Note: the PDK is modified. The flow below ran on ASAP7 with modified .lib files, in which the cells' delays, pin capacitances and power were randomly rescaled. The results are therefore not those of the original ASAP7. The other PDK files (.lef, .gds, wire RC) are unchanged.

$ cat src/rtl/rgb_led_arb_pkg.sv
// Shared types and helpers for the RGB LED arbiter.
// The rgb_t struct is sized at the default PWM width.
package rgb_led_arb_pkg;

    localparam int unsigned PwmBitsDef = 8;

    typedef enum logic [1:0] {
        StIdle,
        StShow,
        StGap
    } arb_state_e;

    typedef struct packed {
        logic [PwmBitsDef-1:0] r;
        logic [PwmBitsDef-1:0] g;
        logic [PwmBitsDef-1:0] b;
    } rgb_t;

    function automatic int unsigned hold_cyc(input int unsigned clk_hz,
                                             input int unsigned hold_ms);
        return clk_hz / 1000 * hold_ms;
    endfunction

    function automatic int unsigned blink_cyc(input int unsigned clk_hz,
                                              input int unsigned blink_ms);
        return clk_hz / 1000 * blink_ms;
    endfunction

endpackage

$ cat src/rtl/rgb_led_arb_if.sv
// Request/colour/grant bundle between status sources and the LED arbiter.
interface rgb_led_arb_if
    import rgb_led_arb_pkg::*;
#(
    parameter int unsigned NUM_REQ  = 4,
    parameter int unsigned PWM_BITS = PwmBitsDef
);

    logic [NUM_REQ-1:0]            req;
    logic [NUM_REQ*3*PWM_BITS-1:0] color;
    logic [NUM_REQ-1:0]            blink;
    logic [NUM_REQ-1:0]            grant;
    logic                          busy;

    modport master (output req, output color, output blink, input grant, input busy);
    modport slave  (input req, input color, input blink, output grant, output busy);

endinterface

$ cat src/rtl/led_pwm.sv
// PWM generator with blink/enable gating and registered active-low outputs.
// Optional gamma correction when RGB_LED_ARB_GAMMA_EN is defined.
module led_pwm
    import rgb_led_arb_pkg::*;
#(
    parameter int unsigned PWM_BITS = PwmBitsDef
) (
    input  logic                clk,
    input  logic                rst_n,
    input  logic                en_i,
    input  logic [PWM_BITS-1:0] duty_r_i,
    input  logic [PWM_BITS-1:0] duty_g_i,
    input  logic [PWM_BITS-1:0] duty_b_i,
    output logic                led_r_n_o,
    output logic                led_g_n_o,
    output logic                led_b_n_o
);

    logic [PWM_BITS-1:0] pc_q;
    logic [PWM_BITS-1:0] eff_r, eff_g, eff_b;

    function automatic logic [PWM_BITS-1:0] eff_duty(input logic [PWM_BITS-1:0] d);
`ifdef RGB_LED_ARB_GAMMA_EN
        logic [2*PWM_BITS-1:0] sq;
        sq = {{PWM_BITS{1'b0}}, d} * {{PWM_BITS{1'b0}}, d};
        return sq[2*PWM_BITS-1:PWM_BITS];
`else
        return d;
`endif
    endfunction

    always_comb begin
        eff_r = eff_duty(duty_r_i);
        eff_g = eff_duty(duty_g_i);
        eff_b = eff_duty(duty_b_i);
    end

    always_ff @(posedge clk or negedge rst_n) begin
        if (!rst_n) begin
            pc_q      <= '0;
            led_r_n_o <= 1'b1;
            led_g_n_o <= 1'b1;
            led_b_n_o <= 1'b1;
        end else begin
            pc_q      <= pc_q + 1'b1;
            led_r_n_o <= ~(en_i && (pc_q < eff_r));
            led_g_n_o <= ~(en_i && (pc_q < eff_g));
            led_b_n_o <= ~(en_i && (pc_q < eff_b));
        end
    end

endmodule

$ cat src/rtl/rgb_led_arbiter.sv
// Round-robin arbiter sharing one active-low RGB LED among NUM_REQ status sources.
// Define RGB_LED_ARB_GAMMA_EN for quadratic gamma on the PWM duty.
module rgb_led_arbiter
    import rgb_led_arb_pkg::*;
#(
    parameter int unsigned NUM_REQ  = 4,
    parameter int unsigned CLK_HZ   = 12000000,
    parameter int unsigned HOLD_MS  = 250,
    parameter int unsigned BLINK_MS = 250,
    parameter int unsigned PWM_BITS = PwmBitsDef
) (
    input  logic        clk,
    input  logic        rst_n,
    rgb_led_arb_if.slave bus,
    output logic        led_red_n,
    output logic        led_grn_n,
    output logic        led_blu_n
);

    localparam int unsigned HoldCyc  = hold_cyc(CLK_HZ, HOLD_MS);
    localparam int unsigned BlinkCyc = blink_cyc(CLK_HZ, BLINK_MS);
    localparam int unsigned HoldW    = $clog2(HoldCyc + 1);
    localparam int unsigned BlinkW   = $clog2(BlinkCyc + 1);
    localparam int unsigned IdxW     = $clog2(NUM_REQ);

    arb_state_e           state_q;
    logic [NUM_REQ-1:0]   grant_q;
    logic                 busy_q;
    logic                 phase_q;
    logic [IdxW-1:0]      gidx_q;
    logic [IdxW-1:0]      last_q;
    logic [HoldW-1:0]     hold_q;
    logic [BlinkW-1:0]    bcnt_q;

    logic [IdxW-1:0]      win_idx;
    logic [IdxW-1:0]      cidx;
    logic                 found;
    int unsigned          cand;
    logic                 others_pending;
    logic                 blink_sel;
    rgb_t                 sel_rgb;

    // Search starts just after the last released slot, so it is considered last.
    always_comb begin
        win_idx = '0;
        found   = 1'b0;
        cand    = 0;
        cidx    = '0;
        for (int unsigned off = 1; off <= NUM_REQ; off++) begin
            cand = (32'(last_q) + off) % NUM_REQ;
            cidx = IdxW'(cand);
            if (!found && bus.req[cidx]) begin
                found   = 1'b1;
                win_idx = cidx;
            end
        end
    end

    assign others_pending = |(bus.req & ~grant_q);
    assign blink_sel      = bus.blink[gidx_q];
    assign sel_rgb        = bus.color[32'(gidx_q)*3*PWM_BITS +: 3*PWM_BITS];

    always_ff @(posedge clk or negedge rst_n) begin
        if (!rst_n) begin
            state_q <= StIdle;
            grant_q <= '0;
            busy_q  <= 1'b0;
            phase_q <= 1'b0;
            gidx_q  <= '0;
            last_q  <= IdxW'(NUM_REQ - 1);
            hold_q  <= '0;
            bcnt_q  <= '0;
        end else begin
            case (state_q)
                StShow: begin
                    if (!bus.req[gidx_q] || (hold_q == '0 && others_pending)) begin
                        state_q <= StGap;
                        grant_q <= '0;
                        busy_q  <= 1'b0;
                        last_q  <= gidx_q;
                    end else begin
                        if (hold_q != '0) hold_q <= hold_q - 1'b1;
                        if (blink_sel) begin
                            if (bcnt_q == BlinkW'(BlinkCyc - 1)) begin
                                bcnt_q  <= '0;
                                phase_q <= ~phase_q;
                            end else begin
                                bcnt_q <= bcnt_q + 1'b1;
                            end
                        end
                    end
                end
                default: begin
                    // IDLE and GAP both start a new grant when anything is pending.
                    if (|bus.req) begin
                        state_q <= StShow;
                        grant_q <= NUM_REQ'(1) << win_idx;
                        gidx_q  <= win_idx;
                        busy_q  <= 1'b1;
                        hold_q  <= HoldW'(HoldCyc - 1);
                        bcnt_q  <= '0;
                        phase_q <= 1'b1;
                    end else begin
                        state_q <= StIdle;
                    end
                end
            endcase
        end
    end

    assign bus.grant = grant_q;
    assign bus.busy  = busy_q;

    led_pwm #(
        .PWM_BITS (PWM_BITS)
    ) u_led_pwm (
        .clk       (clk),
        .rst_n     (rst_n),
        .en_i      (busy_q & phase_q),
        .duty_r_i  (sel_rgb.r),
        .duty_g_i  (sel_rgb.g),
        .duty_b_i  (sel_rgb.b),
        .led_r_n_o (led_red_n),
        .led_g_n_o (led_grn_n),
        .led_b_n_o (led_blu_n)
    );

endmodule

$ cat src/flat_wrapper.sv
// flat-port wrapper written by rule: the top's interface ports become plain ports
module rgb_led_arbiter_flat import rgb_led_arb_pkg::*;
#(
    parameter int unsigned NUM_REQ  = 4,
    parameter int unsigned CLK_HZ   = 12000000,
    parameter int unsigned HOLD_MS  = 250,
    parameter int unsigned BLINK_MS = 250,
    parameter int unsigned PWM_BITS = PwmBitsDef
)
  (clk, rst_n, led_red_n, led_grn_n, led_blu_n, bus_req, bus_color, bus_blink, bus_grant, bus_busy);
  rgb_led_arb_if #(.NUM_REQ(NUM_REQ), .PWM_BITS(PWM_BITS)) bus_i ();
  input  logic clk;
  input  logic rst_n;
  output logic led_red_n;
  output logic led_grn_n;
  output logic led_blu_n;
  input wire logic [$bits(bus_i.req)-1:0] bus_req;
  input wire logic [$bits(bus_i.color)-1:0] bus_color;
  input wire logic [$bits(bus_i.blink)-1:0] bus_blink;
  output wire logic [$bits(bus_i.grant)-1:0] bus_grant;
  output wire logic [$bits(bus_i.busy)-1:0] bus_busy;
  assign bus_i.req = bus_req;
  assign bus_i.color = bus_color;
  assign bus_i.blink = bus_blink;
  assign bus_grant = bus_i.grant;
  assign bus_busy = bus_i.busy;
  rgb_led_arbiter #(.NUM_REQ(NUM_REQ), .CLK_HZ(CLK_HZ), .HOLD_MS(HOLD_MS), .BLINK_MS(BLINK_MS), .PWM_BITS(PWM_BITS)) u_core (.clk(clk), .rst_n(rst_n), .bus(bus_i), .led_red_n(led_red_n), .led_grn_n(led_grn_n), .led_blu_n(led_blu_n));
endmodule
$ cat config.mk
export PLATFORM = asap7
export DESIGN_NAME = rgb_led_arbiter_flat
export DESIGN_NICKNAME = d
export VERILOG_FILES = /design/src/rtl/rgb_led_arb_pkg.sv /design/src/rtl/rgb_led_arb_if.sv /design/src/rtl/led_pwm.sv /design/src/rtl/rgb_led_arbiter.sv /design/src/flat_wrapper.sv
export SDC_FILE = /design/constraint.sdc
export NUM_CORES = 1
export LEC_CHECK = 0
export BUFFER_PORTS_ARGS = -buffer_cell BUFx2_ASAP7_75t_R
export CAP_MARGIN = 20
export CORE_UTILIZATION = 56
export CORNER = TC
export DETAILED_ROUTE_END_ITERATION = 16
export PLACE_DENSITY = 0.88
export SLEW_MARGIN = 20
export SYNTH_ARGS = -nofsm -noshare
export SYNTH_HDL_FRONTEND = slang
export SYNTH_SLANG_ARGS = --single-unit
export TC_NLDM_LIB_FILES = /design/modified/asap7sc7p5t_AO_RVT_TT_nldm_211120.lib /design/modified/asap7sc7p5t_INVBUF_RVT_TT_nldm_220122.lib /design/modified/asap7sc7p5t_OA_RVT_TT_nldm_211120.lib /design/modified/asap7sc7p5t_SIMPLE_RVT_TT_nldm_211120.lib /design/modified/asap7sc7p5t_SEQ_RVT_TT_nldm_220123.lib
$ cat constraint.sdc
# times in ps, capacitances in fF
create_clock -name clk -period 470 [get_ports clk]
set_input_delay 23.5 -clock clk [delete_from_list [all_inputs] [get_ports clk]]
set_output_delay 23.5 -clock clk [all_outputs]
set_load 1 [all_outputs]
$ cat asap7_excerpts/config.mk
# From asap7/config.mk (excerpt)
# The design's config.mk overrides what is set with ?=.
export DONT_USE_CELLS          = *x1p*_ASAP7* *xp*_ASAP7*
export DONT_USE_CELLS          += SDF* ICG*
export PLACE_DENSITY ?= 0.60
export MIN_ROUTING_LAYER       ?= M2
export MIN_CLK_ROUTING_LAYER   ?= M4
export MAX_ROUTING_LAYER       ?= M7
$ cat asap7_excerpts/tech.lef
# From asap7/lef/asap7_tech_1x_201209.lef (excerpt)
LAYER M2
  TYPE ROUTING ;
  DIRECTION HORIZONTAL ;
  WIDTH 0.018 ;
  PITCH 0.045 0.036 ;
END M2
LAYER M3
  TYPE ROUTING ;
  DIRECTION VERTICAL ;
  PITCH 0.036 ;
  WIDTH 0.018 ;
END M3
LAYER M4
  TYPE ROUTING ;
  DIRECTION HORIZONTAL ;
  PITCH 0.048 ;
  WIDTH 0.024 ;
END M4
LAYER M5
  TYPE ROUTING ;
  DIRECTION VERTICAL ;
  PITCH 0.048 ;
  WIDTH 0.024 ;
END M5
LAYER M6
  TYPE ROUTING ;
  DIRECTION HORIZONTAL ;
  PITCH 0.064 ;
  WIDTH 0.032 ;
END M6
LAYER M7
  TYPE ROUTING ;
  DIRECTION VERTICAL ;
  PITCH 0.064 ;
  WIDTH 0.032 ;
  TYPE ROUTING ;
  DIRECTION VERTICAL ;
END M7
# From asap7/lef/asap7sc7p5t_28_R_1x_220121a.lef (excerpt)
SITE asap7sc7p5t
  CLASS CORE ;
  SIZE 0.054 BY 0.270 ;
END asap7sc7p5t
$ cat asap7_excerpts/setRC.tcl
# From asap7/setRC.tcl (excerpt)
# kohm/um and fF/um, for estimates until the routed wires are extracted.
set_layer_rc -layer M2 -resistance 4.62311E-02 -capacitance 1.84542E-01
set_layer_rc -layer M3 -resistance 3.63251E-02 -capacitance 1.53955E-01
set_layer_rc -layer M4 -resistance 2.03083E-02 -capacitance 1.89434E-01
set_layer_rc -layer M5 -resistance 1.93005E-02 -capacitance 1.71593E-01
set_layer_rc -layer M6 -resistance 1.18619E-02 -capacitance 1.76146E-01
set_layer_rc -layer M7 -resistance 1.25311E-02 -capacitance 1.47030E-01
set_wire_rc -signal -resistance 3.23151E-02 -capacitance 1.73323E-01
set_wire_rc -clock -resistance 5.13971E-02 -capacitance 1.44549E-01
$ cat asap7_excerpts/modified/cells.lib
/* modified .lib (not the original values) */
/* An excerpt, not the whole library; the values are the modified ones that the flow read. Cells:
   for some kinds of gate, the type with the most instances after synthesis (run 1). Some cells of
   the worst setup path after layout (run 1) are included. Delay tables are given for some arcs of
   that path, cut to the rows and columns near its slews and loads. Where several tables fit an
   arc's edges, the slowest sets its delay; tables that set no delay on this path are left out. The
   other tables are samples, cut to their first index points. All files have the units and
   conditions of the first. Everything else is left out. */
/* /design/modified/asap7sc7p5t_AO_RVT_TT_nldm_211120.lib (modified) */
library (asap7sc7p5t_AO_RVT_TT_nldm_211120) {
  delay_model : table_lookup;
  capacitive_load_unit (1,ff);
  leakage_power_unit : "1pW";
  time_unit : "1ps";
  voltage_unit : "1V";
  nom_voltage : 0.7;
  lu_table_template (delay_template_7x7_x1) {
    variable_1 : input_net_transition;
    variable_2 : total_output_net_capacitance;
  }
  cell (AO21x1_ASAP7_75t_R) {
    area : 0.08748;
    leakage_power () {
      value : 100.706;
    }
    pin (Y) {
      direction : output;
      function : "(A1 * A2) + (B)";
    }
    pin (A1) {
      direction : input;
      capacitance : 0.589387;
      rise_capacitance : 0.589387;
      fall_capacitance : 0.580328;
    }
    pin (A2) {
      direction : input;
      capacitance : 0.604221;
      rise_capacitance : 0.604221;
      fall_capacitance : 0.603787;
    }
    pin (B) {
      direction : input;
      capacitance : 0.604981;
      rise_capacitance : 0.598381;
      fall_capacitance : 0.604981;
    }
  }
  cell (AOI211x1_ASAP7_75t_R) {
    area : 0.17496;
    pin (Y) {
      direction : output;
      function : "(!A1 * !B * !C) + (!A2 * !B * !C)";
      timing () {
        related_pin : "C";
        timing_sense : negative_unate;
        timing_type : combinational;
        when : "(!A1 * A2 * !B)";
        cell_fall (delay_template_7x7_x1) {
          index_1 ("20, 40, 80");
          index_2 ("1.44, 2.88");
          values ( \
            "18.4906, 24.549", \
            "24.5806, 32.4633", \
            "32.6854, 43.6433" \
          );
        }
      }
    }
    pin (A1) {
      direction : input;
      capacitance : 0.870633;
      rise_capacitance : 0.862163;
      fall_capacitance : 0.870633;
    }
    pin (A2) {
      direction : input;
      capacitance : 0.959361;
      rise_capacitance : 0.94263;
      fall_capacitance : 0.959361;
    }
    pin (B) {
      direction : input;
      capacitance : 0.933512;
      rise_capacitance : 0.918981;
      fall_capacitance : 0.933512;
    }
    pin (C) {
      direction : input;
      capacitance : 1.02204;
      rise_capacitance : 1.02204;
      fall_capacitance : 1.02132;
    }
  }
}
/* /design/modified/asap7sc7p5t_INVBUF_RVT_TT_nldm_220122.lib (modified) */
library (asap7sc7p5t_INVBUF_RVT_TT_nldm_211120) {
  lu_table_template (delay_template_7x7_x1) {
    variable_1 : input_net_transition;
    variable_2 : total_output_net_capacitance;
  }
  cell (BUFx2_ASAP7_75t_R) {
    area : 0.0729;
    leakage_power () {
      value : 81.8556;
    }
    pin (Y) {
      direction : output;
      function : "A";
    }
    pin (A) {
      direction : input;
      capacitance : 0.491537;
      rise_capacitance : 0.491537;
      fall_capacitance : 0.491492;
    }
  }
  cell (BUFx6f_ASAP7_75t_R) {
    area : 0.1458;
    pin (Y) {
      direction : output;
      function : "A";
      timing () {
        related_pin : "A";
        timing_sense : positive_unate;
        timing_type : combinational;
        cell_fall (delay_template_7x7_x1) {
          index_1 ("80, 160");
          index_2 ("23.04, 46.08, 92.16, 184.32");
          values ( \
            "61.3879, 77.4799, 109.111, 172.185", \
            "76.6833, 92.8691, 124.52, 187.766" \
          );
        }
      }
    }
    pin (A) {
      direction : input;
      capacitance : 1.10664;
      rise_capacitance : 1.10555;
      fall_capacitance : 1.10664;
    }
  }
  cell (INVx1_ASAP7_75t_R) {
    area : 0.04374;
    leakage_power () {
      value : 38.3691;
    }
    pin (Y) {
      direction : output;
      function : "!A";
      timing () {
        related_pin : "A";
        timing_sense : negative_unate;
        timing_type : combinational;
        cell_rise (delay_template_7x7_x1) {
          index_1 ("5, 10, 20");
          index_2 ("0.72, 1.44");
          values ( \
            "5.87108, 8.36506", \
            "7.39446, 9.87351", \
            "9.85422, 12.9783" \
          );
        }
      }
    }
    pin (A) {
      direction : input;
      capacitance : 0.663323;
      rise_capacitance : 0.663323;
      fall_capacitance : 0.663022;
    }
  }
}
/* /design/modified/asap7sc7p5t_OA_RVT_TT_nldm_211120.lib (modified) */
library (asap7sc7p5t_OA_RVT_TT_nldm_211120) {
  lu_table_template (delay_template_7x7_x1) {
    variable_1 : input_net_transition;
    variable_2 : total_output_net_capacitance;
  }
  power_lut_template (power_template_7x7_x1) {
    variable_1 : input_transition_time;
    variable_2 : total_output_net_capacitance;
  }
  cell (OA211x2_ASAP7_75t_R) {
    area : 0.11664;
    leakage_power () {
      value : 144.186;
    }
    pin (Y) {
      direction : output;
      function : "(A1 * B * C) + (A2 * B * C)";
      internal_power () {
        related_pin : "C";
        when : "(!A1 * A2 * B)";
        rise_power (power_template_7x7_x1) {
          index_1 ("5, 10, 20");
          index_2 ("1.44, 2.88");
          values ( \
            "0.120418, 0.124373", \
            "0.119156, 0.123201", \
            "0.118258, 0.121992" \
          );
        }
      }
    }
    pin (A1) {
      direction : input;
      capacitance : 0.419759;
      rise_capacitance : 0.415486;
      fall_capacitance : 0.419759;
    }
    pin (A2) {
      direction : input;
      capacitance : 0.444541;
      rise_capacitance : 0.44432;
      fall_capacitance : 0.444541;
    }
    pin (B) {
      direction : input;
      capacitance : 0.338678;
      rise_capacitance : 0.338678;
      fall_capacitance : 0.333292;
    }
    pin (C) {
      direction : input;
      capacitance : 0.34783;
      rise_capacitance : 0.34783;
      fall_capacitance : 0.340436;
    }
  }
  cell (OA21x2_ASAP7_75t_R) {
    area : 0.10206;
    pin (Y) {
      direction : output;
      function : "(A1 * B) + (A2 * B)";
      timing () {
        related_pin : "A2";
        timing_sense : positive_unate;
        timing_type : combinational;
        cell_rise (delay_template_7x7_x1) {
          index_1 ("20, 40, 80");
          index_2 ("1.44, 2.88");
          values ( \
            "31.8535, 36.5619", \
            "38.6815, 43.4544", \
            "47.6528, 52.462" \
          );
        }
      }
    }
    pin (A1) {
      direction : input;
      capacitance : 0.477028;
      rise_capacitance : 0.470545;
      fall_capacitance : 0.477028;
    }
    pin (A2) {
      direction : input;
      capacitance : 0.503006;
      rise_capacitance : 0.502175;
      fall_capacitance : 0.503006;
    }
    pin (B) {
      direction : input;
      capacitance : 0.492482;
      rise_capacitance : 0.492482;
      fall_capacitance : 0.485995;
    }
  }
}
/* /design/modified/asap7sc7p5t_SIMPLE_RVT_TT_nldm_211120.lib (modified) */
library (asap7sc7p5t_SIMPLE_RVT_TT_nldm_211120) {
  lu_table_template (delay_template_7x7_x1) {
    variable_1 : input_net_transition;
    variable_2 : total_output_net_capacitance;
  }
  power_lut_template (power_template_7x7_x1) {
    variable_1 : input_transition_time;
    variable_2 : total_output_net_capacitance;
  }
  cell (AND2x2_ASAP7_75t_R) {
    area : 0.08748;
    leakage_power () {
      value : 137.803;
    }
    pin (Y) {
      direction : output;
      function : "(A * B)";
      timing () {
        related_pin : "A";
        timing_sense : positive_unate;
        timing_type : combinational;
        cell_rise (delay_template_7x7_x1) {
          index_1 ("5, 10");
          index_2 ("1.44, 2.88");
          values ( \
            "16.6784, 19.7538", \
            "17.718, 20.7842" \
          );
        }
      }
    }
    pin (A) {
      direction : input;
      capacitance : 0.618657;
      rise_capacitance : 0.618657;
      fall_capacitance : 0.601732;
    }
    pin (B) {
      direction : input;
      capacitance : 0.673692;
      rise_capacitance : 0.673312;
      fall_capacitance : 0.673692;
    }
  }
  cell (MAJx2_ASAP7_75t_R) {
    area : 0.13122;
    leakage_power () {
      value : 133.716;
    }
    pin (Y) {
      direction : output;
      function : "(A * B) + (A * C) + (B * C)";
      timing () {
        related_pin : "A";
        timing_sense : positive_unate;
        timing_type : combinational;
        cell_rise (delay_template_7x7_x1) {
          index_1 ("5, 10");
          index_2 ("1.44, 2.88, 5.76");
          values ( \
            "23.333, 27.4733, 34.5033", \
            "24.9213, 29.0534, 36.0831" \
          );
        }
      }
    }
    pin (A) {
      direction : input;
      capacitance : 0.73507;
      rise_capacitance : 0.734622;
      fall_capacitance : 0.73507;
    }
    pin (B) {
      direction : input;
      capacitance : 1.38708;
      rise_capacitance : 1.37609;
      fall_capacitance : 1.38708;
    }
    pin (C) {
      direction : input;
      capacitance : 1.17958;
      rise_capacitance : 1.17958;
      fall_capacitance : 1.17856;
    }
  }
  cell (NAND2x1_ASAP7_75t_R) {
    area : 0.08748;
    leakage_power () {
      value : 41.056;
    }
    pin (Y) {
      direction : output;
      function : "(!A) + (!B)";
      timing () {
        related_pin : "A";
        timing_sense : negative_unate;
        timing_type : combinational;
        cell_rise (delay_template_7x7_x1) {
          index_1 ("80, 160, 320");
          index_2 ("0.72, 1.44");
          values ( \
            "39.4081, 47.0441", \
            "54.5848, 65.0063", \
            "77.5387, 91.285" \
          );
        }
      }
      internal_power () {
        related_pin : "B";
        rise_power (power_template_7x7_x1) {
          index_1 ("5, 10, 20");
          index_2 ("0.72, 1.44, 2.88");
          values ( \
            "0.141543, 0.147174, 0.151734", \
            "0.135975, 0.140386, 0.145489", \
            "0.130466, 0.133823, 0.138907" \
          );
        }
      }
    }
    pin (A) {
      direction : input;
      capacitance : 0.980281;
      rise_capacitance : 0.980281;
      fall_capacitance : 0.944431;
    }
    pin (B) {
      direction : input;
      capacitance : 0.980428;
      rise_capacitance : 0.978955;
      fall_capacitance : 0.980428;
    }
  }
  cell (NOR2x1_ASAP7_75t_R) {
    area : 0.08748;
    leakage_power () {
      value : 74.6771;
    }
    pin (Y) {
      direction : output;
      function : "(!A * !B)";
      timing () {
        related_pin : "A";
        timing_sense : negative_unate;
        timing_type : combinational;
        cell_rise (delay_template_7x7_x1) {
          index_1 ("5, 10");
          index_2 ("0.72, 1.44, 2.88");
          values ( \
            "9.30614, 12.1194, 17.6615", \
            "10.8138, 13.6492, 19.2202" \
          );
        }
      }
    }
    pin (A) {
      direction : input;
      capacitance : 1.07146;
      rise_capacitance : 1.03121;
      fall_capacitance : 1.07146;
    }
    pin (B) {
      direction : input;
      capacitance : 1.08838;
      rise_capacitance : 1.08838;
      fall_capacitance : 1.08574;
    }
  }
  cell (OR3x1_ASAP7_75t_R) {
    area : 0.08748;
    leakage_power () {
      value : 87.92;
    }
    pin (Y) {
      direction : output;
      function : "(A) + (B) + (C)";
      timing () {
        related_pin : "A";
        timing_sense : positive_unate;
        timing_type : combinational;
        cell_rise (delay_template_7x7_x1) {
          index_1 ("5, 10");
          index_2 ("0.72, 1.44");
          values ( \
            "12.2403, 15.0558", \
            "13.782, 16.5921" \
          );
        }
      }
    }
    pin (A) {
      direction : input;
      capacitance : 0.538273;
      rise_capacitance : 0.538273;
      fall_capacitance : 0.536365;
    }
    pin (B) {
      direction : input;
      capacitance : 0.503286;
      rise_capacitance : 0.492986;
      fall_capacitance : 0.503286;
    }
    pin (C) {
      direction : input;
      capacitance : 0.503547;
      rise_capacitance : 0.492285;
      fall_capacitance : 0.503547;
    }
  }
  cell (TIEHIx1_ASAP7_75t_R) {
    area : 0.04374;
    leakage_power () {
      value : 0.499795;
    }
    pin (H) {
      direction : output;
      function : "1";
    }
  }
  cell (XNOR2x2_ASAP7_75t_R) {
    area : 0.16038;
    leakage_power () {
      value : 186.864;
    }
    pin (Y) {
      direction : output;
      function : "(A * B) + (!A * !B)";
      timing () {
        related_pin : "A";
        timing_sense : positive_unate;
        timing_type : combinational;
        when : "B";
        cell_rise (delay_template_7x7_x1) {
          index_1 ("5, 10");
          index_2 ("1.44, 2.88");
          values ( \
            "20.5566, 24.0258", \
            "21.6404, 25.1092" \
          );
        }
      }
    }
    pin (A) {
      direction : input;
      capacitance : 0.797577;
      rise_capacitance : 0.794082;
      fall_capacitance : 0.797577;
    }
    pin (B) {
      direction : input;
      capacitance : 0.771085;
      rise_capacitance : 0.771085;
      fall_capacitance : 0.685331;
    }
  }
}
/* /design/modified/asap7sc7p5t_SEQ_RVT_TT_nldm_220123.lib (modified) */
library (asap7sc7p5t_SEQ_RVT_TT_nldm_220123) {
  lu_table_template (delay_template_7x7) {
    variable_1 : input_net_transition;
    variable_2 : total_output_net_capacitance;
  }
  power_lut_template (passive_power_template_7x1) {
    variable_1 : input_transition_time;
  }
  cell (DFFASRHQNx1_ASAP7_75t_R) {
    area : 0.37908;
    leakage_power () {
      value : 178.904;
    }
    pin (QN) {
      direction : output;
      function : "IQN";
      timing () {
        related_pin : "CLK";
        timing_sense : non_unate;
        timing_type : rising_edge;
        cell_fall (delay_template_7x7) {
          index_1 ("20, 40, 80");
          index_2 ("5.76, 11.52");
          values ( \
            "80.5934, 100.917", \
            "85.9248, 106.263", \
            "93.6559, 113.998" \
          );
        }
      }
    }
    pin (CLK) {
      direction : input;
      capacitance : 0.41198;
      rise_capacitance : 0.41198;
      fall_capacitance : 0.410375;
      internal_power () {
        when : "(!D * !RESETN * !SETN * !QN)";
        rise_power (passive_power_template_7x1) {
          index_1 ("5, 10, 20");
          values ( \
            "0.248323, 0.24562, 0.241082" \
          );
        }
      }
    }
    pin (D) {
      direction : input;
      capacitance : 0.499894;
      rise_capacitance : 0.499894;
      fall_capacitance : 0.497292;
    }
    pin (RESETN) {
      direction : input;
      capacitance : 0.658413;
      rise_capacitance : 0.658413;
      fall_capacitance : 0.656218;
    }
    pin (SETN) {
      direction : input;
      capacitance : 0.960711;
      rise_capacitance : 0.958744;
      fall_capacitance : 0.960711;
    }
    ff (IQN,IQNN) {
      clear : "!SETN";
      clocked_on : "CLK";
      next_state : "!D";
      preset : "!RESETN";
    }
  }
}
The following results are with the modified .lib, not the original.
Word-level counts from Yosys, hierarchy flattened --
Cells that the tools add are included. Widths: inputs -> output; s select.
Cells by class: eq/ne operators 7, shift-type cells 2, multipliers 1, magnitude comparators 8, bitwise operators 8, multiplexer cells 41, add/sub/neg operators 7, reduce and logical (&&, ||, !) cells 23
Operators by type and width (count):
- $mux 22 | 9
- $shiftx 96x8->24 | 1
- $lt 8x8->1 | 3
- $add 22x1->22 const B | 1
- $eq 22x22->1 const B | 1
- $logic_not 22->1 | 1
- $reduce_bool 22->1 | 1
- $sub 22x1->22 const B | 1
- $mux 1 | 17
- $lt 2x3->1 const B | 5
- $bmux 1 s2 | 6
- $mux 2 | 6
- $mux 4 | 3
- $add 8x1->8 const B | 1
- $ne 2x1->1 const B | 4
- $reduce_or 4->1 | 2
- $logic_and 1x1->1 | 7
- $reduce_and 2->1 | 3
- $reduce_and 3->1 | 2
- $not 1->1 | 5
- $add 2x1->2 const B | 2
- $add 2x2->2 const B | 2
- $and 4x4->4 | 1
- $logic_not 1->1 | 4
- other kinds (9) | 9
Storage, ports and cells: output and inout port bits 8, bits of input ports 106, register bits after elaboration 67, word-level logic and storage cells 109

Longest topological paths before layout --
Gate-level depths: netlist (run 1).
word-level depth 16, depth in mapped cells 10, gate-level depth less buffers 6

Modules after synthesis --
Synthesis (run 1) repeated with hierarchy kept, for this count alone.
Unflattened totals: cell total of the unflattened synthesis 633, area total of the unflattened synthesis 79.694 sq um
Modules (own cells, without submodules):
- rgb_led_arbiter | instances 1, seq. area each 21.228 sq um, cells each 530, area each 65.041 sq um
- led_pwm | instances 1, seq. area each 4.170 sq um, cells each 103, area each 14.653 sq um

Least setup slack after synthesis (run 1) --
No wires, ideal clock.
kind register to register, start register u_core.gidx_q[0], end register u_core.bcnt_q[17], data required time 445.1 ps, slack 99.9 ps, setup time 24.9 ps, arrival time 345.2 ps, period minus slack after synthesis 370.1 ps, cell stages (with the launch flop) 9, cell sequence DFFASRHQNx1 -> BUFx6f -> OA211x2 -> OR3x1 -> AO221x1 -> BUFx6f -> BUFx12f -> OR5x1 -> NAND2x2
On the way: longest elaborated chain between the ends 6
RTL lines:
- from (decl) | line rgb_led_arbiter.sv:30 | logic [IdxW-1:0] gidx_q;
- from (signal assigned) | line rgb_led_arbiter.sv:98 | gidx_q <= win_idx;
- $bmux 1 s2 | line rgb_led_arbiter.sv:76 | if (!bus.req[gidx_q] || (hold_q == '0 && others_pending)) begin
- $mux 1 (not written as such) | line rgb_led_arbiter.sv:76
- $logic_not 1->1 | line rgb_led_arbiter.sv:76
- $logic_or 1x1->1 | line rgb_led_arbiter.sv:76
- $ne 2x2->1 (no source line)
- $reduce_and 3->1 (no source line) *
- to (signal assigned) | line rgb_led_arbiter.sv:88 | bcnt_q <= bcnt_q + 1'b1;
- to (decl) | line rgb_led_arbiter.sv:33 | logic [BlinkW-1:0] bcnt_q;
Mark *: on every way between the ends. The rest lies on a longest branch, timed or not. The select of a mux whose other input is x is not followed. A chain may end at the register's enable or synchronous reset.

Final worst setup path (run 1) --
start register u_core.gidx_q[0], end register u_core.u_led_pwm.led_b_n_o
On the way: longest elaborated chain between the ends 5
RTL lines:
- $mul 2x2->4 | line rgb_led_arbiter.sv:61 | assign sel_rgb = bus.color[32'(gidx_q)*3*PWM_BITS +: 3*PWM_BITS];
- $shiftx 96x8->24 | line rgb_led_arbiter.sv:61
- $lt 8x8->1 | line led_pwm.sv:48 | led_b_n_o <= ~(en_i && (pc_q < eff_b));
- $logic_and 1x1->1 | line led_pwm.sv:48
- $not 1->1 | line led_pwm.sv:48
- to (signal assigned) | line led_pwm.sv:48
- to (decl) | line led_pwm.sv:16 | output logic led_b_n_o
Every way passes these cells.

Cells and area after synthesis (run 1), for the excerpt's cell types --
Cells by type:
- INVx1 | count 102, area 4.461 sq um
- DFFASRHQNx1 | count 67, area 25.398 sq um
- NAND2x1 | count 55, area 4.811 sq um
- OA211x2 | count 40, area 4.666 sq um
- AO21x1 | count 39, area 3.412 sq um
- NOR2x1 | count 27, area 2.362 sq um
- OR3x1 | count 24, area 2.100 sq um
- OA21x2 | count 23, area 2.347 sq um
- AND2x2 | count 21, area 1.837 sq um
- BUFx2 | count 20, area 1.458 sq um
- XNOR2x2 | count 11, area 1.764 sq um
- BUFx6f | count 7, area 1.021 sq um
- MAJx2 | count 4, area 0.525 sq um
- AOI211x1 | count 2, area 0.350 sq um
- TIEHIx1 | count 1, area 0.044 sq um
- types not in the excerpt (23) | count 176, area 21.141 sq um
- all cells | count 619, area 77.697 sq um

Cell delays on the worst setup path of the routed design (run 1) --
With extracted wires. A load is pins plus wire; the timer also models wire resistance, so a delay can differ from the table's value at that load.
Launch: kind register to register, clock arrival at the launching flip-flop 78.5 ps
Arcs:
- DFFASRHQNx1 | timing arc CLK -> QN, transitions rise -> fall, input wire delay 0.0 ps, input slew 26.2 ps, load capacitance 10.64 fF, arc delay 99.1 ps, output arrival 177.6 ps
- BUFx6f | timing arc A -> Y, transitions fall -> fall, input wire delay 0.5 ps, input slew 86.8 ps, load capacitance 52.74 fF, arc delay 67.6 ps, output arrival 245.6 ps
- NAND2x1 | timing arc A -> Y, transitions fall -> rise, input wire delay 31.8 ps, input slew 133.1 ps, load capacitance 0.40 fF, arc delay 45.3 ps, output arrival 322.7 ps
- OA211x2 | timing arc B -> Y, transitions rise -> rise, input wire delay 0.0 ps, input slew 44.3 ps, load capacitance 1.21 fF, arc delay 44.8 ps, output arrival 367.6 ps
- OA21x2 | timing arc A2 -> Y, transitions rise -> rise, input wire delay 0.1 ps, input slew 21.3 ps, load capacitance 2.37 fF, arc delay 35.2 ps, output arrival 402.9 ps
- AOI211x1 | timing arc C -> Y, transitions rise -> fall, input wire delay 0.3 ps, input slew 21.5 ps, load capacitance 1.61 fF, arc delay 19.6 ps, output arrival 422.8 ps
- AOI22x1 | timing arc A2 -> Y, transitions fall -> rise, input wire delay 0.2 ps, input slew 47.9 ps, load capacitance 0.72 fF, arc delay 26.6 ps, output arrival 449.5 ps
- AO221x1 | timing arc A2 -> Y, transitions rise -> rise, input wire delay 0.1 ps, input slew 29.4 ps, load capacitance 0.58 fF, arc delay 37.8 ps, output arrival 487.4 ps
End of the path: arrival time 487.4 ps, data required time 533.0 ps, slack 45.6 ps

The following results are with the modified .lib, not the original.
==> results of run 1 <==
==> metal layers <==
layer | up-vias | track usage, % | part of all wire, %
M1 | 2426 | - | -
M2 | 3345 | 21.6 | 31
M3 | 505 | 21.9 | 52
M4 | 68 | 4.23 | 13
M5 | 0 | 3.13 | 3.6
M6 | 0 | 0 | 0
M7 | - | 0 | 0
==> kinds of logic after synthesis <==
kind of cell    share of synthesized area (%)
simple gates                             24.2
compound gates                           29.6
buf+inv                                  10.2
flops                                    32.7
xor+xnor                                 2.48
fa+ha+maj                               0.676
other cells                            0.0563
==> final timing paths <==
path	slack, ps	to	start	depth (start not counted)
setup / recovery	46	u_core.u_led_pwm.led_b_n_o$_DFF_PN1_	u_core.gidx_q[0]$_DFFE_PN0P_	7
hold / removal	2	u_core.bcnt_q[14]$_DFFE_PN0P_	rst_n	2
setup reg to reg	46	u_core.u_led_pwm.led_b_n_o$_DFF_PN1_	u_core.gidx_q[0]$_DFFE_PN0P_	7
hold reg to reg	59	u_core.hold_q[21]$_DFFE_PN0P_	u_core.hold_q[21]$_DFFE_PN0P_	1
max in group asynchronous	331	u_core.hold_q[12]$_DFFE_PN0P_	rst_n	3
min in group clk	9	u_core.gidx_q[1]$_DFFE_PN0P_	bus_req[0]	4
==> through the flow <==
stage	hold WS, ps	total power, mW	instances
2_1_floorplan	-1.57	0.639	685
3_3_place_gp	56.7	0.668	857
3_5_place_dp	57.4	0.679	857
4_1_cts	4.88	0.801	874
5_1_grt	4.94	0.837	874
6_report	1.60	0.804	874
==> final cells by class <==
class	instances	area (sq um)	area share [%]
multi-input combinational	413	44.3	48.7
sequential	67	25.4	27.9
timing repair buffer	123	9.21	10.1
inverter	102	4.46	4.90
tie	67	2.93	3.22
tap	86	2.51	2.75
clock buffer	15	2.16	2.37
clock inverter	1	0.0729	0.0801
==> cell usage after synthesis (all sizes together) <==
| cell type | n |
|---|---|
| AO22 | 7 |
| MAJ | 4 |
| INV | 102 |
| NOR2 | 27 |
| OA21 | 23 |
| AO221 | 7 |
| OR4 | 18 |
| OR5 | 4 |
| OAI22 | 4 |
| NAND3 | 1 |
| AND4 | 10 |
| XOR2 | 1 |
| BUF | 36 |
| DFFASRHQN | 67 |
| AOI21 | 17 |
| OAI21 | 25 |
| OR3 | 24 |
| AOI211 | 2 |
| AO31 | 1 |
| OA33 | 2 |
| AND3 | 14 |
| OA211 | 40 |
| OR2 | 19 |
| AO211 | 10 |
| AOI22 | 3 |
| TIEHI | 1 |
| AO21 | 39 |
| XNOR2 | 11 |
| AO32 | 13 |
| NAND2 | 57 |
| AND5 | 9 |
| AND2 | 21 |
==> registers in the layout, summed over array words and instances, names as in the netlist <==
register,count
u_core.bcnt_q,22
u_core.hold_q,22
u_core.u_led_pwm.pc_q,8
u_core.bus.grant,4
u_core.gidx_q,2
u_core.last_q,2
u_core.state_q,2
u_core.bus.busy,1
u_core.phase_q,1
u_core.u_led_pwm.led_b_n_o,1
u_core.u_led_pwm.led_g_n_o,1
u_core.u_led_pwm.led_r_n_o,1
==> report_power, final <==
group	switching, mW	internal, mW
Combinational	0.320	0.185
Sequential	0.0295	0.145
Clock	0.0567	0.0670
Total	0.406	0.398
==> repair_timing <==
item,4_1_cts,5_1_grt
setup buffers,0,0
hold buffers,1,0
resized for setup,0,0
hold endpoints to repair,29,0
==> cell usage in the layout, fill, tap and decap left out, types with 3 or more instances in the layout <==
| cell type | count |
|---|---|
| MAJx2 | 4 |
| NOR2x1 | 27 |
| AND2x2 | 21 |
| DFFASRHQNx1 | 67 |
| AOI21x1 | 17 |
| OR4x1 | 18 |
| AO211x2 | 10 |
| BUFx4 | 9 |
| BUFx8 | 3 |
| OA211x2 | 40 |
| NAND2x1 | 55 |
| OAI21x1 | 25 |
| AND4x1 | 10 |
| AO22x1 | 7 |
| OR2x2 | 19 |
| OA21x2 | 23 |
| OR5x1 | 4 |
| AO32x1 | 13 |
| XNOR2x2 | 11 |
| AO21x1 | 39 |
| INVx1 | 102 |
| OR3x1 | 24 |
| AOI22x1 | 3 |
| OAI22x1 | 4 |
| AND5x1 | 9 |
| TIEHIx1 | 67 |
| AO221x1 | 7 |
| AND3x1 | 13 |
| BUFx2 | 115 |
| BUFx3 | 7 |
==> impl_metrics.env, run 1 <==
export IMPL_status="completed"
export IMPL_finalWorstSetupSlack_ps=45.6
export IMPL_crit_chain="BUFx6f, NAND2x1, OA211x2, OA21x2, AOI211x1, AOI22x1, AO221x1"
export IMPL_initial_core_util_pct=57.1
export IMPL_yosys_warnings=1
export IMPL_fill_cells=611
export IMPL_clock_skew_ps=5.31
export IMPL_die_y_um=13.8
export IMPL_worst_path_buf_inv=1
export IMPL_cp_top_family="compound AO/OA/AOI/OAI gates"
export IMPL_drc=0
export IMPL_grt_pass1_wl_mm=2.66
export IMPL_avgViaCountPerCell=7.26
export IMPL_synth_top_cell_area_share_pct=32.7
export IMPL_dpl_instance_area_sq_um=88.7
export IMPL_crit_fanout=71
export IMPL_clk_pin_slew_ps=26
export IMPL_start_kind="flop"
export IMPL_setup_viol=0
export IMPL_cpMaxStageDelayCell="DFFASRHQNx1"
export IMPL_critPathKind="reg2reg"
export IMPL_min_period_over_period_pct=90.3
export IMPL_postLayoutCellArea_sq_um=91.0
export IMPL_setup_tns_ps=0
export IMPL_wl_m3_um=843
export IMPL_die_w_um=13.8
export IMPL_clk_path_buf_depth=2
export IMPL_rsz0062_at_grt="no"
export IMPL_synthTopCellsByArea="DFFASRHQNx1 (33%), NAND2x1 (6.2%), OA211x2 (6.0%), INVx1 (5.7%), AO21x1 (4.4%)"
export IMPL_fp_row_count=43
export IMPL_end_kind="flop"
export IMPL_worstSkewPairLatency_ps=79
export IMPL_avgSynthCellArea_sq_um=0.126
export IMPL_worst_pin_slew_ps=193
export IMPL_final_util_pct=66.9
export IMPL_finalWirelength_mm=1.63
export IMPL_cts_buffers=9
export IMPL_power_density_mw_per_mm2=8830
export IMPL_io_pins=114
export IMPL_cp_data_arrival_time_ps=487
export IMPL_grt_max_degree=72
export IMPL_core_sq_um=136
export IMPL_required_ps=533
export IMPL_wl_m2_um=508
export IMPL_ir_worst_vdd_mv=5.14
export IMPL_vias=6344
export IMPL_grt_overflow=0
export IMPL_hpwl_mm=1.27
export IMPL_syn2layout_area_growth_pct=17.2
export IMPL_cap_violations=0
export IMPL_drive_gt1_share_pct=34.8
export IMPL_grt_usage_pct=10.4
export IMPL_period_minus_slack_ps=424
export IMPL_fmax_mhz=2360
export IMPL_n_antenna_cell=0
export IMPL_syn_inst=619
export IMPL_final_antenna_net_count=0
export IMPL_drtIter0Drc=135
export IMPL_ys_seq_elements=67
export IMPL_final_max_slew_viol_count=0
export IMPL_pre_cts_ws_ps=58.2
export IMPL_p_leak_nw=49.3
export IMPL_htree_levels=3
export IMPL_port_buffers=113
export IMPL_ys_types=38
export IMPL_nNetsFinal=889
export IMPL_yosysSeqAreaShare_pct=32.7
export IMPL_maxSlewHeadroom_pct=39.7
export IMPL_die_area_sq_um=190
export IMPL_hold_viol=0
export IMPL_routed_wl_m4_um=214
export IMPL_hold_path_class="in2async"
export IMPL_wl_per_cell_um=1.86
export IMPL_first_global_vias=5969
export IMPL_drtPass1Iterations=4
export IMPL_clkSinkCount=67
export IMPL_crit_path_max_incr_delay_ps=99
export IMPL_cts_tree="built"
export IMPL_syn_area_sq_um=77.7
export IMPL_place_gp_congestion=0.565
export IMPL_cts_root_buffer="BUFx4"
export IMPL_yosysTopAreaCell="DFFASRHQNx1"
Power figures use the tool's default switching activity.
==> run 2, diff against run 1 <==
--- a/config.mk
+++ b/config.mk
@@ -5,12 +5,13 @@
 export SDC_FILE = /design/constraint.sdc
 export NUM_CORES = 1
 export LEC_CHECK = 0
-export BUFFER_PORTS_ARGS = -buffer_cell BUFx2_ASAP7_75t_R
 export CAP_MARGIN = 20
 export CORE_UTILIZATION = 56
 export CORNER = TC
 export DETAILED_ROUTE_END_ITERATION = 16
-export PLACE_DENSITY = 0.88
+export DONT_BUFFER_PORTS = 1
+export GPL_ROUTABILITY_DRIVEN = 0
+export PLACE_DENSITY = 0.81
 export SLEW_MARGIN = 20
 export SYNTH_ARGS = -nofsm -noshare
 export SYNTH_HDL_FRONTEND = slang
The following results are with the modified .lib, not the original.
==> run 2 against run 1 <==
- first-iteration DRC count is 36% higher
- cell count decreased by 12%
- sequential share of layout area grew 2.7 points
- sequential cell count did not move
- clock skew shrank 0.90 ps
- critical path depth stayed put
==> impl_metrics.env, run 2 (synthesis results as in run 1) <==
export IMPL_p_leak_nw=44.4
export IMPL_dp_cells=742
export IMPL_setup_viol=0
export IMPL_cpMaxStageDelayCell="DFFASRHQNx1"
export IMPL_first_global_vias=5528
export IMPL_final_common_cell="INVx1"
export IMPL_cts_tree="built"
export IMPL_setup_tns_ps=0
export IMPL_highest_layer="M5"
export IMPL_syn2layout_area_growth_pct=6.74
export IMPL_fp_row_count=43
export IMPL_p_int_mw=0.362
export IMPL_pwr_share_comb_pct=64.0
export IMPL_min_path_cells=3
export IMPL_port_buffers=0
export IMPL_drc=0
export IMPL_final_cell_mix="INVx1 (102), DFFASRHQNx1 (67), TIEHIx1 (67), NAND2x1 (55), OA211x2 (40)"
export IMPL_final_max_slew_viol_count=0
export IMPL_wl_m2_um=518
export IMPL_min_period_over_period_pct=93.8
export IMPL_reg_largest_list="u_core.bcnt_q (22), u_core.hold_q (22), u_core.u_led_pwm.pc_q (8)"
export IMPL_crit_fanout=75
export IMPL_cts_root_buffer="BUFx4"
export IMPL_die_y_um=13.8
export IMPL_p_sw_share_pct=52.0
export IMPL_instances_no_fill=769
export IMPL_htree_levels=3
export IMPL_grt_usage_pct=9.92
export IMPL_period_minus_slack_ps=441
export IMPL_status="completed"
export IMPL_hold_path_class="in2reg"
export IMPL_required_ps=530
export IMPL_drtIter0Drc=183
export IMPL_crit_chain="BUFx6f, NAND2x1, OA211x2, OA21x2, AOI211x1, AOI22x1, AO221x1"
export IMPL_cap_violations=0
export IMPL_hpwl_mm=1.18
export IMPL_p_sw_mw=0.393
export IMPL_end_kind="flop"
export IMPL_cts_buffers=9
export IMPL_regArea_sq_um=25.4
export IMPL_drive_gt1_share_pct=24.7
export IMPL_power_density_mw_per_mm2=9110
export IMPL_final_antenna_net_count=0
export IMPL_multiInputGateArea_sq_um=44.3
export IMPL_maxSlewHeadroom_pct=45.4
export IMPL_fmax_mhz=2270
export IMPL_ff2ff_path_depth=7
export IMPL_cp_data_arrival_time_ps=501
export IMPL_wl_m3_um=767
export IMPL_die_area_sq_um=190
export IMPL_avgViaCountPerCell=7.78
export IMPL_grt_max_degree=76
export IMPL_final_util_pct=61.0
export IMPL_nNetsFinal=784
export IMPL_fill_cells=713
export IMPL_initial_core_util_pct=57.1
export IMPL_hold_viol=0
export IMPL_cp_depth=7
export IMPL_clock_skew_ps=4.41
export IMPL_rsz0062_at_grt="no"
export IMPL_die_w_um=13.8
export IMPL_grt_overflow=0
export IMPL_clkSinkCount=67
export IMPL_clk_pin_slew_ps=25
export IMPL_start_kind="flop"
export IMPL_drtPass1Iterations=4
export IMPL_core_sq_um=136
export IMPL_power_frac_seq_pct=23.3
export IMPL_clk_path_buf_depth=2
export IMPL_clkPwrFrac_pct=12.8
export IMPL_critPathKind="reg2reg"
export IMPL_routed_wl_m4_um=207
export IMPL_crit_path_max_incr_delay_ps=100
export IMPL_vias=5986
export IMPL_worstSkewPairLatency_ps=78
export IMPL_worst_pin_slew_ps=175
export IMPL_worst_path_buf_inv=1
export IMPL_grt_pass1_wl_mm=2.52
export IMPL_io_pins=114
export IMPL_wl_per_cell_um=2.01
export IMPL_cp_top_family="compound AO/OA/AOI/OAI gates"
export IMPL_n_antenna_cell=0
export IMPL_ir_worst_vdd_mv=5.36
export IMPL_finalWirelength_mm=1.55
-- run 2: layout make-up --
class	count	area share (%)
clock buffer	14	1.79
clock inverter	2	0.141
inverter	102	5.38
multi-input combinational	413	53.4
sequential	67	30.6
tap	86	3.02
tie	67	3.53
timing repair buffer	18	2.09
-- run 2: worst paths after layout --
path                       slack [ps]                              endpoint                          start
setup / recovery                   29  u_core.u_led_pwm.led_b_n_o$_DFF_PN1_   u_core.gidx_q[0]$_DFFE_PN0P_
hold / removal                      3       u_core.bus.grant[2]$_DFFE_PN0P_                     bus_req[1]
setup reg to reg                   29  u_core.u_led_pwm.led_b_n_o$_DFF_PN1_   u_core.gidx_q[0]$_DFFE_PN0P_
hold reg to reg                    56         u_core.hold_q[21]$_DFFE_PN0P_  u_core.hold_q[21]$_DFFE_PN0P_
max in group asynchronous         355  u_core.u_led_pwm.led_g_n_o$_DFF_PN1_                          rst_n
min in group asynchronous           5          u_core.last_q[1]$_DFFE_PN1P_                          rst_n
-- run 2: metrics by stage --
stage	hold WS, ps	power (mW)	setup WS (ps)	instance area (sq um)
floorplan	-1.57	0.639	99.9	80.6
global placement	6.13	0.643	62.3	80.3
detailed placement	6.01	0.653	55.1	80.3
CTS	0.204	0.755	51.5	82.9
global route	0.424	0.790	33.5	82.9
finish	3.37	0.755	29.4	82.9
-- run 2: tightest hold or removal path: cells and delay by family --
family         cells  cell delay [ps]
AO/OA/AOI/OAI      3               73
-- run 2: routing by layer --
| metal | track usage, % | up-vias |
|---|---|---|
| M5 | 3.16 | 0 |
| M2 | 21.3 | 3236 |
| M3 | 19.7 | 468 |
| M6 | 0 | 0 |
| M4 | 4.49 | 66 |
| M1 | - | 2216 |
| M7 | 0 | - |
-- run 2: what timing repair did --
| item | in CTS | in global routing |
|---|---|---|
| endpoints found under the setup margin | 0 | 0 |
| hold buffers | 11 | 0 |
| setup buffers | 0 | 0 |
| endpoints found under the hold margin | 71 | 0 |
-- run 2: power groups by stage --
stage          Clock [mW]  Combinational (mW)  Sequential, mW
2_1_floorplan           0               0.472           0.168
3_3_place_gp            0               0.464           0.179
6_report           0.0965               0.483           0.176
4_1_cts            0.0978               0.482           0.175
5_1_grt             0.103               0.509           0.178
3_5_place_dp            0               0.475           0.179
==> run 3, diff against run 2 <==
--- a/config.mk
+++ b/config.mk
@@ -6,12 +6,14 @@
 export NUM_CORES = 1
 export LEC_CHECK = 0
 export CAP_MARGIN = 20
-export CORE_UTILIZATION = 56
+export CELL_PAD_IN_SITES_DETAIL_PLACEMENT = 1
+export CELL_PAD_IN_SITES_GLOBAL_PLACEMENT = 1
+export CORE_UTILIZATION = 50
 export CORNER = TC
 export DETAILED_ROUTE_END_ITERATION = 16
 export DONT_BUFFER_PORTS = 1
 export GPL_ROUTABILITY_DRIVEN = 0
-export PLACE_DENSITY = 0.81
+export PLACE_DENSITY = 0.9
 export SLEW_MARGIN = 20
 export SYNTH_ARGS = -nofsm -noshare
 export SYNTH_HDL_FRONTEND = slang
The following results are with the modified .lib, not the original.
==> run 3 against run 2 <==
- non-clock buffer count unchanged
- setup slack improved by 5.5 ps
- clock-buffer cell count decreased by 3
- critical endpoint is now u_core.u_led_pwm.led_g_n_o$_DFF_PN1_
- die area increased by 10%
- sequential cell count unchanged
- clock power decreased by 4.9%
- global-route usage increased by 0.50 points
- first-iteration DRC count decreased by 1.6%
==> impl_metrics.env, run 3 (synthesis results as in run 1) <==
export IMPL_status="completed"
export IMPL_cts_root_buffer="BUFx4"
export IMPL_die_area_sq_um=209
export IMPL_clkSinkCount=67
export IMPL_setup_tns_ps=0
export IMPL_final_antenna_net_count=0
export IMPL_dpl_instance_area_sq_um=80.4
export IMPL_clk_path_buf_depth=2
export IMPL_clk_pin_slew_ps=27
export IMPL_grt_usage_pct=10.4
export IMPL_crit_path_max_incr_delay_ps=100
export IMPL_first_global_vias=5747
export IMPL_total_power_mw=0.761
export IMPL_drc=0
export IMPL_worstSkewPairLatency_ps=81
export IMPL_die_w_um=14.5
export IMPL_maxSlewHeadroom_pct=50.3
export IMPL_power_frac_seq_pct=22.9
export IMPL_fp_row_count=45
export IMPL_crit_chain="BUFx6f, NAND2x1, OA211x2, OA21x2, AOI211x1, AOI22x1, AO221x1"
export IMPL_htree_levels=3
export IMPL_cp_depth=7
export IMPL_reg_largest_list="u_core.bcnt_q (22), u_core.hold_q (22), u_core.u_led_pwm.pc_q (8)"
export IMPL_clkPwrFrac_pct=12.1
export IMPL_finalWirelength_mm=1.79
export IMPL_critPathKind="reg2reg"
export IMPL_worstReg2RegStart="u_core.gidx_q[0]$_DFFE_PN0P_"
export IMPL_setup_viol=0
export IMPL_cap_violations=0
export IMPL_ff2ff_setup_slack_ps=35
export IMPL_worst_pin_slew_ps=159
export IMPL_final_cell_mix="INVx1 (102), DFFASRHQNx1 (67), TIEHIx1 (67), NAND2x1 (55), OA211x2 (40)"
export IMPL_cts_buffers=9
export IMPL_postLayoutCellArea_sq_um=82.8
export IMPL_final_common_cell="INVx1"
export IMPL_wl_per_cell_um=2.31
export IMPL_n_antenna_cell=0
export IMPL_crit_fanout=74
export IMPL_hold_path_class="in2async"
export IMPL_vias=5944
export IMPL_drtIter0Drc=180
export IMPL_grt_pass1_wl_mm=2.85
export IMPL_p_sw_share_pct=53.7
export IMPL_rsz0062_at_grt="no"
export IMPL_final_max_slew_viol_count=0
export IMPL_cpMaxStageDelayCell="DFFASRHQNx1"
export IMPL_p_leak_nw=44.3
export IMPL_min_period_over_period_pct=92.6
export IMPL_pwr_share_comb_pct=65.0
export IMPL_die_y_um=14.5
export IMPL_cts_tree="built"
export IMPL_worst_path_buf_inv=1
export IMPL_r2r_end="u_core.u_led_pwm.led_g_n_o$_DFF_PN1_"
export IMPL_start_kind="flop"
export IMPL_core_sq_um=151
export IMPL_end_kind="flop"
export IMPL_p_sw_mw=0.409
export IMPL_grt_max_degree=75
export IMPL_syn2layout_area_growth_pct=6.62
export IMPL_port_buffers=0
export IMPL_required_ps=532
export IMPL_cp_data_arrival_time_ps=497
export IMPL_fill_cells=1100
export IMPL_power_density_mw_per_mm2=9190
export IMPL_cp_top_family="compound AO/OA/AOI/OAI gates"
export IMPL_cts_setup_buffers=0
export IMPL_fmax_mhz=2300
export IMPL_ir_worst_vdd_mv=3.73
export IMPL_initial_core_util_pct=51.5
export IMPL_hold_viol=0
export IMPL_io_pins=114
export IMPL_hpwl_mm=1.33
export IMPL_drive_gt1_share_pct=24.7
export IMPL_drtPass1Iterations=4
export IMPL_nNetsFinal=784
export IMPL_avgViaCountPerCell=7.69
export IMPL_grt_overflow=0
export IMPL_ff2ff_path_depth=7
export IMPL_clock_skew_ps=6.27
export IMPL_p_int_mw=0.352
export IMPL_period_minus_slack_ps=435
==> run 3: changes by cell type in the layout (fill, tap and decap cells not counted), sizes merged <==
cell | before | now
BUF | 32 | 29
INV | 104 | 107
==> run 3: stage by stage <==
| stage | setup slack (ps) | util, % | std cells | hold slack (ps) |
|---|---|---|---|---|
| final | 34.8 | 54.9 | 773 | 2.86 |
| after floorplan | 99.9 | - | 685 | -1.57 |
| after global routing | 26.0 | 54.9 | 773 | 0.0716 |
| after CTS | 46.7 | 54.9 | 773 | 1.48 |
| after global placement | 58.5 | 53.3 | 746 | 6.34 |
| after detailed placement | 51.0 | 53.3 | 746 | 6.16 |
==> run 3: tightest hold or removal path: stages <==
cell	delay (ps)
BUFx2	16
BUFx2	20
BUFx2	21
BUFx8	29
==> run 3: routing by layer <==
layer	wire length, um	part of all wire (%)	track usage, %
M2	626	35	22.4
M3	893	50	20.9
M4	231	13	5.56
M5	35	2.0	2.06
M6	0	0	0
M7	0	0	0
==> run 3: worst max-delay path by stage <==
| stage | from | to | slack (ps) |
|---|---|---|---|
| finish | u_core.gidx_q[0]$_DFFE_PN0P_ | u_core.u_led_pwm.led_g_n_o$_DFF_PN1_ | 35 |
| global route | u_core.gidx_q[0]$_DFFE_PN0P_ | u_core.u_led_pwm.led_g_n_o$_DFF_PN1_ | 26 |
| CTS | u_core.gidx_q[0]$_DFFE_PN0P_ | u_core.u_led_pwm.led_g_n_o$_DFF_PN1_ | 47 |
| detailed placement | u_core.gidx_q[0]$_DFFE_PN0P_ | u_core.u_led_pwm.led_g_n_o$_DFF_PN1_ | 51 |
| global placement | u_core.gidx_q[0]$_DFFE_PN0P_ | u_core.u_led_pwm.led_g_n_o$_DFF_PN1_ | 59 |
| floorplan | u_core.gidx_q[0]$_DFFE_PN0P_ | u_core.bcnt_q[17]$_DFFE_PN0P_ | 100 |
==> run 3: what timing repair did <==
action / in CTS / in global routing
hold endpoints to repair: 72 / 0
setup endpoints to repair: 0 / 0
hold buffers: 11 / 0
==> run 3: layout make-up <==
cell class	instances	area [sq um]	area share [%]
clock buffer	11	1.06	1.28
clock inverter	5	0.335	0.405
inverter	102	4.46	5.39
multi-input combinational	413	44.3	53.5
sequential	67	25.4	30.7
tap	90	2.62	3.17
tie	67	2.93	3.54
timing repair buffer	18	1.74	2.09
==> run 3: power by group through the flow <==
stage | clock [mW] | sequential, mW | combinational [mW]
floorplan | 0 | 0.168 | 0.472
global placement | 0 | 0.177 | 0.470
global route | 0.0969 | 0.177 | 0.519
CTS | 0.0913 | 0.175 | 0.490
detailed placement | 0 | 0.179 | 0.484
finish | 0.0918 | 0.175 | 0.495
